File: src/rtl/tiny_alu_core_if.sv
`default_nettype none
// ============================================================================
// Module      : tiny_alu_core_if
// Description : start/done command bus between the tinyALU BFM (master) and
//               tiny_alu_core (slave). err exists only with TINY_ALU_ERR_EN.
// Revision    : 1.0 - initial release
// ============================================================================
interface tiny_alu_core_if;
    logic        start;
    logic [2:0]  op;
    logic [7:0]  a;
    logic [7:0]  b;
    logic [15:0] result;
    logic        done;
`ifdef TINY_ALU_ERR_EN
    logic        err;

    modport master (output start, op, a, b, input result, done, err);
    modport slave  (input start, op, a, b, output result, done, err);
`else
    modport master (output start, op, a, b, input result, done);
    modport slave  (input start, op, a, b, output result, done);
`endif
endinterface
`default_nettype wire

File: src/rtl/tiny_alu_core.sv
`default_nettype none
// ============================================================================
// Module      : tiny_alu_core
// Description : Responder side of the tinyALU start/done protocol. Single-cycle
//               add/and/xor/no_op/rst_op plus a MUL_LAT-cycle multiply.
//               Optional macro TINY_ALU_ERR_EN adds an err flag for 101/110.
// Revision    : 1.0 - initial release
// ============================================================================
module tiny_alu_core #(
    parameter int MUL_LAT = 3
) (
    input  wire logic         clk,
    input  wire logic         rst,
    tiny_alu_core_if.slave    bus
);

    localparam logic [1:0] c_st_idle     = 2'd0;
    localparam logic [1:0] c_st_mul_busy = 2'd1;
    localparam logic [1:0] c_st_done     = 2'd2;

    localparam logic [2:0] c_op_nop = 3'b000;
    localparam logic [2:0] c_op_add = 3'b001;
    localparam logic [2:0] c_op_and = 3'b010;
    localparam logic [2:0] c_op_xor = 3'b011;
    localparam logic [2:0] c_op_mul = 3'b100;
    localparam logic [2:0] c_op_rst = 3'b111;

    localparam logic [3:0] c_mul_load = 4'(MUL_LAT - 1);

    logic [1:0]  r_state;
    logic [3:0]  r_cnt;
    logic [2:0]  r_op;
    logic [7:0]  r_a;
    logic [7:0]  r_b;
    logic [15:0] r_result;
    logic        r_done;
    logic [8:0]  w_sum;
    logic [15:0] w_prod;
    logic        w_illegal;
    logic [15:0] w_result;

    assign w_sum     = {1'b0, r_a} + {1'b0, r_b};
    assign w_prod    = 16'(r_a) * 16'(r_b);
    assign w_illegal = (r_op == 3'b101) || (r_op == 3'b110);

    always_comb begin
        w_result = r_result;
        case (r_op)
            c_op_add: w_result = {7'b0, w_sum};
            c_op_and: w_result = {8'b0, r_a & r_b};
            c_op_xor: w_result = {8'b0, r_a ^ r_b};
            c_op_mul: w_result = w_prod;
            c_op_rst: w_result = 16'h0000;
            c_op_nop: w_result = r_result;
            default: begin
`ifdef TINY_ALU_ERR_EN
                w_result = 16'h0000;
`else
                w_result = r_result;
`endif
            end
        endcase
    end

`ifdef TINY_ALU_ERR_EN
    logic r_err;
    assign bus.err = r_err;
`endif

    // S_DONE is the cycle before the done pulse: result and done register on
    // its closing edge, so done falls on the edge where IDLE samples again.
    always_ff @(posedge clk) begin
        if (rst) begin
            r_state  <= c_st_idle;
            r_cnt    <= 4'd0;
            r_op     <= 3'b000;
            r_a      <= 8'h00;
            r_b      <= 8'h00;
            r_result <= 16'h0000;
            r_done   <= 1'b0;
`ifdef TINY_ALU_ERR_EN
            r_err    <= 1'b0;
`endif
        end else begin
            r_done <= 1'b0;
`ifdef TINY_ALU_ERR_EN
            r_err  <= 1'b0;
`endif
            case (r_state)
                c_st_idle: begin
                    if (bus.start) begin
                        r_op <= bus.op;
                        r_a  <= bus.a;
                        r_b  <= bus.b;
                        if (bus.op == c_op_mul) begin
                            r_state <= c_st_mul_busy;
                            r_cnt   <= c_mul_load;
                        end else begin
                            r_state <= c_st_done;
                        end
                    end
                end
                c_st_mul_busy: begin
                    r_cnt <= r_cnt - 4'd1;
                    if (r_cnt == 4'd1) begin
                        r_state <= c_st_done;
                    end
                end
                c_st_done: begin
                    r_result <= w_result;
                    r_done   <= 1'b1;
`ifdef TINY_ALU_ERR_EN
                    r_err    <= w_illegal;
`endif
                    r_state  <= c_st_idle;
                end
                default: r_state <= c_st_idle;
            endcase
        end
    end

`ifndef TINY_ALU_ERR_EN
    logic w_unused;
    assign w_unused = w_illegal;
`endif

    assign bus.result = r_result;
    assign bus.done   = r_done;

endmodule
`default_nettype wire

File: src/flat_wrapper.sv
// flat-port wrapper written by rule: the top's interface ports become plain ports
module tiny_alu_core_flat 
#(
    parameter int MUL_LAT = 3
)
  (clk, rst, bus_start, bus_op, bus_a, bus_b, bus_result, bus_done);
  tiny_alu_core_if bus_i ();
  input  wire logic clk;
  input  wire logic rst;
  input wire logic [$bits(bus_i.start)-1:0] bus_start;
  input wire logic [$bits(bus_i.op)-1:0] bus_op;
  input wire logic [$bits(bus_i.a)-1:0] bus_a;
  input wire logic [$bits(bus_i.b)-1:0] bus_b;
  output wire logic [$bits(bus_i.result)-1:0] bus_result;
  output wire logic [$bits(bus_i.done)-1:0] bus_done;
  assign bus_i.start = bus_start;
  assign bus_i.op = bus_op;
  assign bus_i.a = bus_a;
  assign bus_i.b = bus_b;
  assign bus_result = bus_i.result;
  assign bus_done = bus_i.done;
  tiny_alu_core #(.MUL_LAT(MUL_LAT)) u_core (.clk(clk), .rst(rst), .bus(bus_i));
endmodule
File: config.mk
export PLATFORM = asap7
export DESIGN_NAME = tiny_alu_core_flat
export DESIGN_NICKNAME = d
export VERILOG_FILES = /design/src/rtl/tiny_alu_core_if.sv /design/src/rtl/tiny_alu_core.sv /design/src/flat_wrapper.sv
export SDC_FILE = /design/constraint.sdc
export NUM_CORES = 1
export LEC_CHECK = 0
export BUFFER_PORTS_ARGS = -buffer_cell BUFx2_ASAP7_75t_R
export CAP_MARGIN = 20
export CORE_AREA = 1 1 11.6 11.8
export CORNER = TC
export DETAILED_ROUTE_END_ITERATION = 8
export DIE_AREA = 0 0 12.6 12.8
export HOLD_SLACK_MARGIN = 12.0
export PLACE_DENSITY = 0.8
export SLEW_MARGIN = 0
export SYNTH_ARGS = -nofsm -noshare
export SYNTH_HDL_FRONTEND = slang
export SYNTH_SLANG_ARGS = --single-unit
File: constraint.sdc
# times in ps, capacitances in fF
create_clock -name clk -period 710 [get_ports clk]
set_input_delay 35.5 -clock clk [delete_from_list [all_inputs] [get_ports clk]]
set_output_delay 35.5 -clock clk [all_outputs]
set_load 3 [all_outputs]
Word-level counts from Yosys, hierarchy flattened
Cells that the tools add are included.
W data, S select, Z words.

cells by class
  multiply operators = 1
  bitwise gates (word level) = 2
  mux-type cells = 9
  eq/ne operators = 12
  add/sub/neg operators = 2
  reduce and logical (&&, ||, !) cells = 7

operators with widths
  cell                   count
  $pmux W16 S5           1
  $mul A8 B8 Y16         1
  $add A8 B8 Y9          1
  $eq A3 B3 Y1 const B   3
  $and A8 B8 Y8          1
  $mux W4                2
  $pmux W4 S2            1
  $xor A8 B8 Y8          1
  $eq A3 B2 Y1 const B   2
  $mux W2                3
  $reduce_and A2 Y1      3
  $reduce_bool A5 Y1     1
  $eq A4 B1 Y1 const B   1
  $ne A2 B1 Y1 const B   2
  $pmux W2 S2            1
  $sub A4 B1 Y4 const B  1
  $eq A3 B1 Y1 const B   1
  $reduce_and A3 Y1      1
  $eq A2 B1 Y1 const B   1
  $eq A2 B2 Y1 const B   1
  $logic_not A2 Y1       1
  $ne A2 B2 Y1 const B   1
  $reduce_bool A2 Y1     1
  $mux W1                1

storage, ports and cells
  output and inout bits = 17
  flip-flop bits (word level) = 42
  logic and storage cells = 40

Logic depth before layout (Yosys ltp)
Gate-level depths: netlist of the first run.

  depth in word-level cells = 4
  depth in mapped cells = 18
  depth with buffers taken out = 17

Least setup slack after synthesis of the first run
No wires, ideal clock.

  path kind = reg2reg
  start point = register u_core.r_b[6]
  end point = register u_core.r_result[14], in the netlist u_core.bus.result[14]
  slack = 85.4 ps
  data arrival time = 604.4 ps
  data required time = 689.8 ps
  path buffers = 1
  cell stages (with the launch flop) = 17
  setup time = 20.2 ps
  clock period less this slack = 624.6 ps
  cell sequence = DFFHQNx1 BUFx2 NOR2x1 XNOR2x2 XNOR2x2 FAx1 INVx1 FAx1 INVx1 FAx1 NOR2x1 AO221x1 AO21x1 AO32x1 AO211x2 OA31x2 NAND2x2

on the way
  longest elaborated chain between the ends = 2

ends and longest elaborated chain
  element                 line                  RTL
  start, declared         tiny_alu_core.sv:34   logic [7:0] r_b;
  start signal, assigned  tiny_alu_core.sv:94   r_b <= bus.b;
  $mul A8 B8 Y16          tiny_alu_core.sv:43   assign w_prod = 16'(r_a) * 16'(r_b);
  $pmux W16 S5            tiny_alu_core.sv:48   case (r_op)
  end signal, assigned    tiny_alu_core.sv:110  r_result <= w_result;
  end, declared           tiny_alu_core.sv:35   logic [15:0] r_result;

No other way between the ends.
A chain may end at the register's enable or synchronous reset.

Worst setup path after layout of the first run
  start point = register u_core.r_a[4]
  end point = register u_core.r_result[14], in the netlist u_core.bus.result[14]

on the way
  longest elaborated chain between the ends = 2

ends and longest elaborated chain
  element                 line                 RTL
  start, declared         tiny_alu_core.sv:33  logic [7:0] r_a;
  start signal, assigned  tiny_alu_core.sv:93  r_a <= bus.a;
  $mul A8 B8 Y16          tiny_alu_core.sv:43
  $pmux W16 S5            tiny_alu_core.sv:48

No other way between the ends.

==> results of run 1 <==
## cell usage in the layout (no fill, tap or decap), types with 2 or more instances in the layout
cell type  instances
BUFx2             64
FAx1              38
AOI21x1            7
OR2x2             15
AO22x1             4
OAI22x1            5
AO32x1             3
MAJx2             12
OAI21x1            8
XOR2x2            18
NAND2x1           39
AOI211x1           2
INVx1             94
AND3x1            11
AND2x2            11
OR3x1             16
AO21x1            19
OA21x2             6
AND4x1             3
OR5x1              2
OA211x2           37
AO221x1            6
DFFHQNx1          42
OA31x2             2
XNOR2x2           40
NOR2x1            70
AOI22x1            2
BUFx3             18
## synth_stat cells (12+ instances only)
cell	count
NAND2x1	39
OA211x2	37
OR3x1	16
FAx1	38
MAJx2	12
DFFHQNx1	42
BUFx2	29
XOR2x2	18
OR2x2	15
XNOR2x2	40
AO21x1	19
INVx1	94
NOR2x1	70
## per-stage QoR
step / std cells / worst slack, ps
after detailed placement: 655 / 51.7
final: 684 / 43.0
after global placement: 655 / 62.3
after global routing: 684 / 6.76
after CTS: 684 / 46.4
after floorplan: 556 / 85.4
## sequential cells by signal, indices dropped and copies added (netlist names)
| register | count |
|---|---|
| u_core.r_state | 2 |
| u_core.r_b | 8 |
| u_core.bus.done | 1 |
| u_core.r_a | 8 |
| u_core.r_op | 3 |
| u_core.r_cnt | 4 |
| u_core.bus.result | 16 |
## worst register-to-register path: stages, from the launching register on
cell and delay (ps):
DFFHQNx1 105, NOR2x1 37, FAx1 50, INVx1 22, FAx1 45, INVx1 21
FAx1 92, INVx1 20, FAx1 72, INVx1 20, AO221x1 38, AO21x1 29
AO32x1 36, AO211x2 25, OA31x2 29, NAND2x2 13
## routing by layer
| metal | share of wire (%) | routed length, um | GRT usage, % |
|---|---|---|---|
| M3 | 53 | 613 | 20.0 |
| M2 | 36 | 422 | 20.6 |
| M7 | 0 | 0 | 0 |
| M6 | 0 | 0 | 0 |
| M4 | 9.3 | 109 | 2.40 |
| M5 | 1.7 | 20 | 1.83 |
## cells by family (layout without fill, tap and decap cells)
logic type                 count (synthesis)  after routing  share of synthesized area [%]
AOI/OAI and AO/OA                        104            104                           18.9
xor gates and xnor gates                  58             58                           14.1
adders and majority gates                 50             50                           14.2
buffers and inverters                    132            182                           11.2
DFF                                       42             42                           18.6
and+or+nand+nor                          170            170                           23.0
## power by group through the flow
stage / Sequential (mW) / Clock [mW] / Combinational, mW
6_report: 0.0868 / 0.0413 / 0.106
3_5_place_dp: 0.0899 / 0 / 0.104
3_3_place_gp: 0.0897 / 0 / 0.103
4_1_cts: 0.0867 / 0.0420 / 0.106
5_1_grt: 0.0872 / 0.0440 / 0.112
2_1_floorplan: 0.0827 / 0 / 0.0988
## area by class of cell
cell class / count / area, um2 / share of cell area [%]
repair buffers: 77 / 5.88 / 8.19
clock inverters: 2 / 0.190 / 0.264
flip-flops and latches: 42 / 12.2 / 17.1
inverters: 97 / 4.36 / 6.08
well taps: 78 / 2.27 / 3.17
clock buffers: 6 / 0.569 / 0.793
multi-input cells: 382 / 46.2 / 64.4
## path summary, 6_finish.rpt
path | startpoint | to | slack [ps]
worst max register to register | u_core.r_a[4] | u_core.bus.result[14] | 43
worst min-delay path | bus_b[6] | u_core.r_b[6] | 16
worst min register to register | u_core.bus.result[3] | u_core.bus.result[3] | 66
worst max-delay path | u_core.r_a[4] | u_core.bus.result[14] | 43
==> results_dict.tcl, run 1 <==
set metrics [dict create \
    run_status "finished clean" \
    grt_pass1_wl_um 2030 \
    drtAntennaViolNets 0 \
    p_comb_share_pct 45.4 \
    h-tree-depth 2 \
    period_needed_ps 667 \
    fin_skew_ps 6.43 \
    hold_path.class "in -> reg" \
    grt_pass1_vias 4468 \
    grt-ovfl-total 0 \
    p_total_uw 234 \
    crit_chain "NOR2x1 > FAx1 > INVx1 > FAx1 > INVx1 > FAx1 > INVx1 > FAx1 > INVx1 > AO221x1 > AO21x1 > AO32x1 > AO211x2 > OA31x2 > NAND2x2" \
    rsz0062_at_grt "false" \
    clk_pin_slew_ps 48 \
    die_h_um 12.8 \
    wl_per_cell_um 1.70 \
    cp-start-kind "register" \
    clkPwrFrac_pct 17.6 \
    nNetsFinal 665 \
    relSlewSlack_pct 32.0 \
    peakVddDrop_mv 1.48 \
    design_area_um2 71.7 \
    cp_slowest_cell "DFFHQNx1" \
    drtIter0Drc 100 \
    finalHoldViolations 0 \
    placed_cell_area_um2 69.4 \
    tns_ps 0 \
    place.gp.congestion 0.579 \
    clk_path_buf_depth 2 \
    whs_ps 16.4 \
    cts_setup_buffers 0 \
    crit_required_ps 756 \
    diodes 0 \
    slew_viol_final 0 \
    hold_buffers 21 \
    cp-end-kind "register" \
    worstPathMaxFanout 11 \
    die_area_um2 161 \
    synth.distinct_cells 37 \
    core_um2 111 \
    final.period_utilization_pct 93.9 \
    critPathKind "reg -> reg" \
    synth.top_cell.area_share_pct 18.6 \
    num_rows 39 \
    synth.area.top_cells "DFFHQNx1 19%, FAx1 12%, XNOR2x2 9.8%, NOR2x1 9.3%, OA211x2 6.6%" \
    power.leakage_nw 63.6 \
    hold_depth 3 \
    p_int_uw 144 \
    final_util_pct 64.7 \
    synth_top_cell_by_area "DFFHQNx1" \
    syn_nets 616 \
    synth_area_per_cell_um2 0.118 \
    crit_family "adder cells" \
    cts_sinks 42 \
    p_seq_share_pct 37.0 \
    die_width_um 12.6 \
    worst_pin_slew_ps 218 \
    dp_hpwl_um 942 \
    yosys_register_bits 42 \
    pin_count 39 \
    final.fill_count 568 \
    area_growth_pct 9.00 \
    switchingPower_uw 90.8 \
    reg2reg_depth 15 \
    max_freq_mhz 1500 \
    netlist_instances 556 \
    setup_violations 0 \
    drc 0 \
    numCtsBuffers 5 \
    max_stage_delay_ps 105 \
    vias 4627 \
    drtPass1Iterations 4 \
    grt_max_degree 40 \
    cts_tree "built" \
    cp_num_cells 15 \
    port_buffers 38 \
    yosysWarnings 1 \
    cap_violations 0 \
    start_util_pct 59.3 \
    sw_frac_of_total_pct 38.7 \
    track_usage_pct 9.28 \
    root_buffer "BUFx2" \
    syn-cell-area_um2 65.8 \
    ys_seq_area_share_pct 18.6 \
    synth_top_flop_cell "DFFHQNx1" \
    drive_gt1_share_pct 38.6 \
    clk_latency_ps 60 \
    wirelength_um 1170 \
    worst-path-buf-inv 4 \
    worstPathArrival_ps 713 \
    synth-async-reset-ratio_pct 0 \
    viasPerCell 6.76 \
    power.density_nw_per_um2 3270 \
    postCtsResizedCells 0 \
]
(Power assumes the default switching activity.)
==> run 2, diff against run 1 <==
--- a/config.mk
+++ b/config.mk
@@ -5,12 +5,13 @@
 export SDC_FILE = /design/constraint.sdc
 export NUM_CORES = 1
 export LEC_CHECK = 0
+export ABC_AREA = 1
 export BUFFER_PORTS_ARGS = -buffer_cell BUFx2_ASAP7_75t_R
 export CAP_MARGIN = 20
-export CORE_AREA = 1 1 11.6 11.8
+export CORE_AREA = 1 1 13.6 10.1
 export CORNER = TC
 export DETAILED_ROUTE_END_ITERATION = 8
-export DIE_AREA = 0 0 12.6 12.8
+export DIE_AREA = 0 0 14.6 11.1
 export HOLD_SLACK_MARGIN = 12.0
 export PLACE_DENSITY = 0.8
 export SLEW_MARGIN = 0
==> results_dict.tcl, run 2 <==
set metrics [dict create \
    wirelength_um 1280 \
    final.period_utilization_pct 92.5 \
    synth_area_per_cell_um2 0.112 \
    cp_slowest_cell "DFFHQNx1" \
    pin_count 39 \
    synth.area.top_cells "DFFHQNx1 19%, FAx1 12%, NOR2x1 11%, OA21x2 7.8%, INVx1 7.5%" \
    num_rows 33 \
    grt_max_degree 25 \
    syn_nets 643 \
    synth-async-reset-ratio_pct 0 \
    cts_sinks 42 \
    yosysWarnings 1 \
    drtAntennaViolNets 0 \
    worst_pin_slew_ps 169 \
    drtIter0Drc 83 \
    viasPerCell 6.81 \
    clk_latency_ps 60 \
    yosys_register_bits 42 \
    final.setup.worst_slack_ps 53.2 \
    numCtsBuffers 5 \
    grt_pass1_vias 4555 \
    die_h_um 11.1 \
    synth.top_cell.area_share_pct 18.7 \
    root_buffer "BUFx4" \
    drtPass1Iterations 4 \
    die_area_um2 162 \
    tns_ps 0 \
    layout_commonest_cell "INVx1" \
    place.gp.congestion 0.588 \
    wl_per_cell_um 1.84 \
    worstPathArrival_ps 700 \
    synth_common_cells "112 x INVx1, 80 x NOR2x1, 50 x OA21x2, 42 x DFFHQNx1, 42 x NAND2x1" \
    netlist_instances 583 \
    clk_pin_slew_ps 30 \
    cap_violations 0 \
    cp-start-kind "register" \
    grt-ovfl-total 0 \
    slew_viol_final 0 \
    largest_reg_flops 16 \
    ys_seq_area_share_pct 18.7 \
    power.leakage_nw 62.9 \
    post-synth-top-count-cell "INVx1" \
    grt_pass1_wl_um 2110 \
    max_freq_mhz 1520 \
    final_util_pct 63.4 \
    rsz0062_at_grt "false" \
    max_stage_delay_ps 108 \
    port_buffers 38 \
    cts_tree "built" \
    crit_chain "NOR2x1 > FAx1 > INVx1 > FAx1 > INVx1 > FAx1 > INVx1 > FAx1 > XNOR2x2 > AOI21x1 > NAND3x1 > AOI21x1 > AOI21x1 > INVx2 > NAND2x1 > NAND2x1 > AOI21x1" \
    crit_required_ps 754 \
    diodes 0 \
    peakVddDrop_mv 1.01 \
    start_util_pct 58.7 \
    clk_path_buf_depth 2 \
    drc 0 \
    layout_common_cells "112 x INVx1, 80 x NOR2x1, 63 x BUFx2" \
    synth.distinct_cells 37 \
    synth_top_flop_cell "DFFHQNx1" \
    area_growth_pct 7.96 \
    h-tree-depth 2 \
    period_needed_ps 657 \
    vias 4750 \
    nNetsFinal 690 \
    synth_top_cell_by_area "DFFHQNx1" \
    dp_hpwl_um 1070 \
    core_um2 112 \
    setup_violations 0 \
    place_ws_ps 65.6 \
    track_usage_pct 10.0 \
    cp-end-kind "register" \
    final.fill_count 584 \
    power.density_nw_per_um2 3410 \
    run_status "finished clean" \
    drive_gt1_share_pct 32.6 \
    critPathKind "reg -> reg" \
    worst-path-buf-inv 4 \
    crit_family "adder cells" \
    p_total_uw 241 \
    syn-cell-area_um2 65.6 \
    worstPathMaxFanout 10 \
    die_width_um 14.6 \
    relSlewSlack_pct 47.2 \
    finalHoldViolations 0 \
    fin_skew_ps 6.00 \
    hold_path.class "in -> reg" \
]
[run 2: timing repair]
item | CTS | global route
hold endpoints to repair | 18 | 6
setup buffers | 0 | 0
gates resized for setup | 0 | 0
hold buffers | 18 | 6
[run 2: kinds of logic after synthesis]
family,after synthesis,share of synthesized area [%]
AND/OR/NAND/NOR,190,26.5
buffers and inverters,145,11.9
AO/OA/AOI/OAI,130,21.8
flip-flops,42,18.7
adder cells (fa/ha/maj),39,12.0
XOR/XNOR,37,9.10
[run 2: through the flow]
stage | area, um2 | cells | hold slack, ps
after floorplan | 65.6 | 583 | 46.3
after global placement | 68.1 | 665 | 62.0
after detailed placement | 68.1 | 665 | 61.2
after CTS | 70.3 | 691 | 12.6
after global routing | 70.8 | 697 | 12.2
final | 70.8 | 697 | 11.2
[run 2: routing by layer]
metal  track usage (%)  wire length (um)  vias up
M3                20.1               631      307
M5                2.34                34        0
M2                24.0               475     2586
M7                   0                 0        -
M1                   -                 -     1819
M4                2.27               140       38
M6                   0                 0        0
[run 2: cell type report]
cell class                      count  area [um2]  area share [%]
Inverter                          119        5.32            7.52
Clock inverter                      1       0.102           0.144
Multi-Input combinational cell    396        45.5            64.3
Tap cell                           66        1.92            2.72
Timing Repair Buffer               66        4.87            6.88
Clock buffer                        7       0.787            1.11
Sequential cell                    42        12.2            17.3
[run 2: path summary, 6_finish.rpt]
kind	depth (start not counted)	start	slack [ps]	to
worst max-delay path	17	u_core.r_b[3]	53	u_core.bus.result[13]
worst min-delay path	3	bus_b[3]	11	u_core.r_b[3]
worst max register to register	17	u_core.r_b[3]	53	u_core.bus.result[13]
worst min register to register	1	u_core.bus.result[2]	62	u_core.bus.result[2]
[run 2: tightest hold or removal path, stage by stage]
cell and delay (ps):
BUFx2 15, BUFx2 17, OA21x2 22
[run 2: where the power goes]
part	internal [mW]	switching (mW)
registers	0.0776	0.0118
clock network	0.0209	0.0248
logic	0.0473	0.0585
==> run 3, diff against run 2 <==
==> constraint.sdc (replaced) <==
# times in ps, capacitances in fF
create_clock -name clk -period 710 [get_ports clk]
set_input_delay 142 -clock clk [delete_from_list [all_inputs] [get_ports clk]]
set_output_delay 142 -clock clk [all_outputs]
set_load 3 [all_outputs]
==> results_dict.tcl, run 3 (same netlist as run 2, synthesis figures left out) <==
set metrics [dict create \
    hold_path.class "reg -> reg" \
    m2_length_um 462 \
    largest_reg_flops 16 \
    drtAntennaViolNets 0 \
    vias 4662 \
    grt-ovfl-total 0 \
    p_comb_share_pct 43.4 \
    core_um2 112 \
    postCtsResizedCells 0 \
    start_util_pct 58.7 \
    wl_per_cell_um 1.87 \
    relSlewSlack_pct 47.4 \
    finalHoldViolations 0 \
    tns_ps 0 \
    sw_frac_of_total_pct 39.6 \
    drtIter0Drc 111 \
    die_width_um 14.6 \
    layout_common_cells "112 x INVx1, 80 x NOR2x1, 50 x OA21x2" \
    hold_buffers 0 \
    slew_viol_final 0 \
    clk_pin_slew_ps 29 \
    cp-start-kind "register" \
    final.setup.worst_slack_ps 55.5 \
    num_rows 33 \
    diodes 0 \
    clkPwrFrac_pct 19.2 \
    port_buffers 38 \
    clk_latency_ps 60 \
    pin_count 39 \
    viasPerCell 6.93 \
    fin_skew_ps 5.37 \
    period_needed_ps 655 \
    dr_wl_m3_um 614 \
    switchingPower_uw 94.5 \
    area_growth_pct 5.29 \
    run_status "finished clean" \
    final_cells 673 \
    max_freq_mhz 1530 \
    worst_pin_slew_ps 168 \
    p_total_uw 239 \
    final.period_utilization_pct 92.2 \
    design_area_um2 69.0 \
    grt_max_degree 25 \
    numCtsBuffers 5 \
    drtPass1Iterations 4 \
    whs_ps 62.4 \
    power.leakage_nw 61.2 \
    cts_setup_buffers 0 \
    track_usage_pct 9.88 \
    grt_pass1_vias 4464 \
    wl_m4_um 147 \
    final_util_pct 61.8 \
    rsz0062_at_grt "false" \
    h-tree-depth 2 \
    peakVddDrop_mv 1.06 \
    placed_cell_area_um2 68.1 \
    root_buffer "BUFx4" \
    place_ws_ps 65.6 \
    drive_gt1_share_pct 30.0 \
    dp_hpwl_um 1070 \
    critPathKind "reg -> reg" \
    p_int_uw 144 \
    p_seq_share_pct 37.4 \
    die_h_um 11.1 \
    die_area_um2 162 \
    cap_violations 0 \
    crit_required_ps 754 \
    wirelength_um 1260 \
    r2r_setup_slack_ps 55 \
    place.gp.congestion 0.588 \
    power.density_nw_per_um2 3460 \
    cp-end-kind "register" \
    worstPathMaxFanout 10 \
    cts_tree "built" \
    clk_path_buf_depth 2 \
    setup_violations 0 \
    final.fill_count 595 \
    drc 0 \
    layout_commonest_cell "INVx1" \
    cts_sinks 42 \
    dp.cells 665 \
    worstPathArrival_ps 698 \
    grt_pass1_wl_um 2070 \
    nNetsFinal 666 \
]
-- run 3: changes by cell type in the layout (fill, tap and decap cells not counted), sizes merged --
| cell | delta |
|---|---|
| BUF | -24 |
-- run 3: cell type report --
type,instances,area (um2),area share [%]
Clock buffer,7,0.787,1.14
Clock inverter,1,0.102,0.148
Inverter,119,5.32,7.71
Multi-Input combinational cell,396,45.5,65.9
Sequential cell,42,12.2,17.7
Tap cell,66,1.92,2.79
Timing Repair Buffer,42,3.12,4.52
-- run 3: per-layer routing --
metal / global-route usage (%) / part of all wire [%]
M7: 0 / 0
M6: 0 / 0
M5: 2.34 / 2.8
M4: 2.54 / 12
M3: 19.4 / 49
M2: 23.7 / 37
-- run 3: final timing paths --
kind / depth (start not counted) / start / end
setup / recovery: 17 / u_core.r_b[3] / u_core.bus.result[13]
hold / removal: 1 / u_core.bus.result[2] / u_core.bus.result[2]
setup reg to reg: 17 / u_core.r_b[3] / u_core.bus.result[13]
hold reg to reg: 1 / u_core.bus.result[2] / u_core.bus.result[2]
-- run 3: power by group through the flow --
stage          registers (mW)  clock network [mW]  logic [mW]
2_1_floorplan          0.0835                   0       0.102
3_3_place_gp           0.0919                   0       0.102
3_5_place_dp           0.0921                   0       0.103
4_1_cts                0.0892              0.0457       0.104
5_1_grt                0.0898              0.0475       0.108
6_report               0.0893              0.0458       0.104
-- run 3: worst max-delay path, stage by stage, from the launching register on --
cell	delay, ps
DFFHQNx1	107
NOR2x1	35
FAx1	51
INVx1	20
FAx1	41
INVx1	20
FAx1	70
INVx1	18
FAx1	90
XNOR2x2	51
AOI21x1	19
NAND3x1	21
AOI21x1	18
AOI21x1	25
INVx2	11
NAND2x1	12
NAND2x1	12
AOI21x1	12
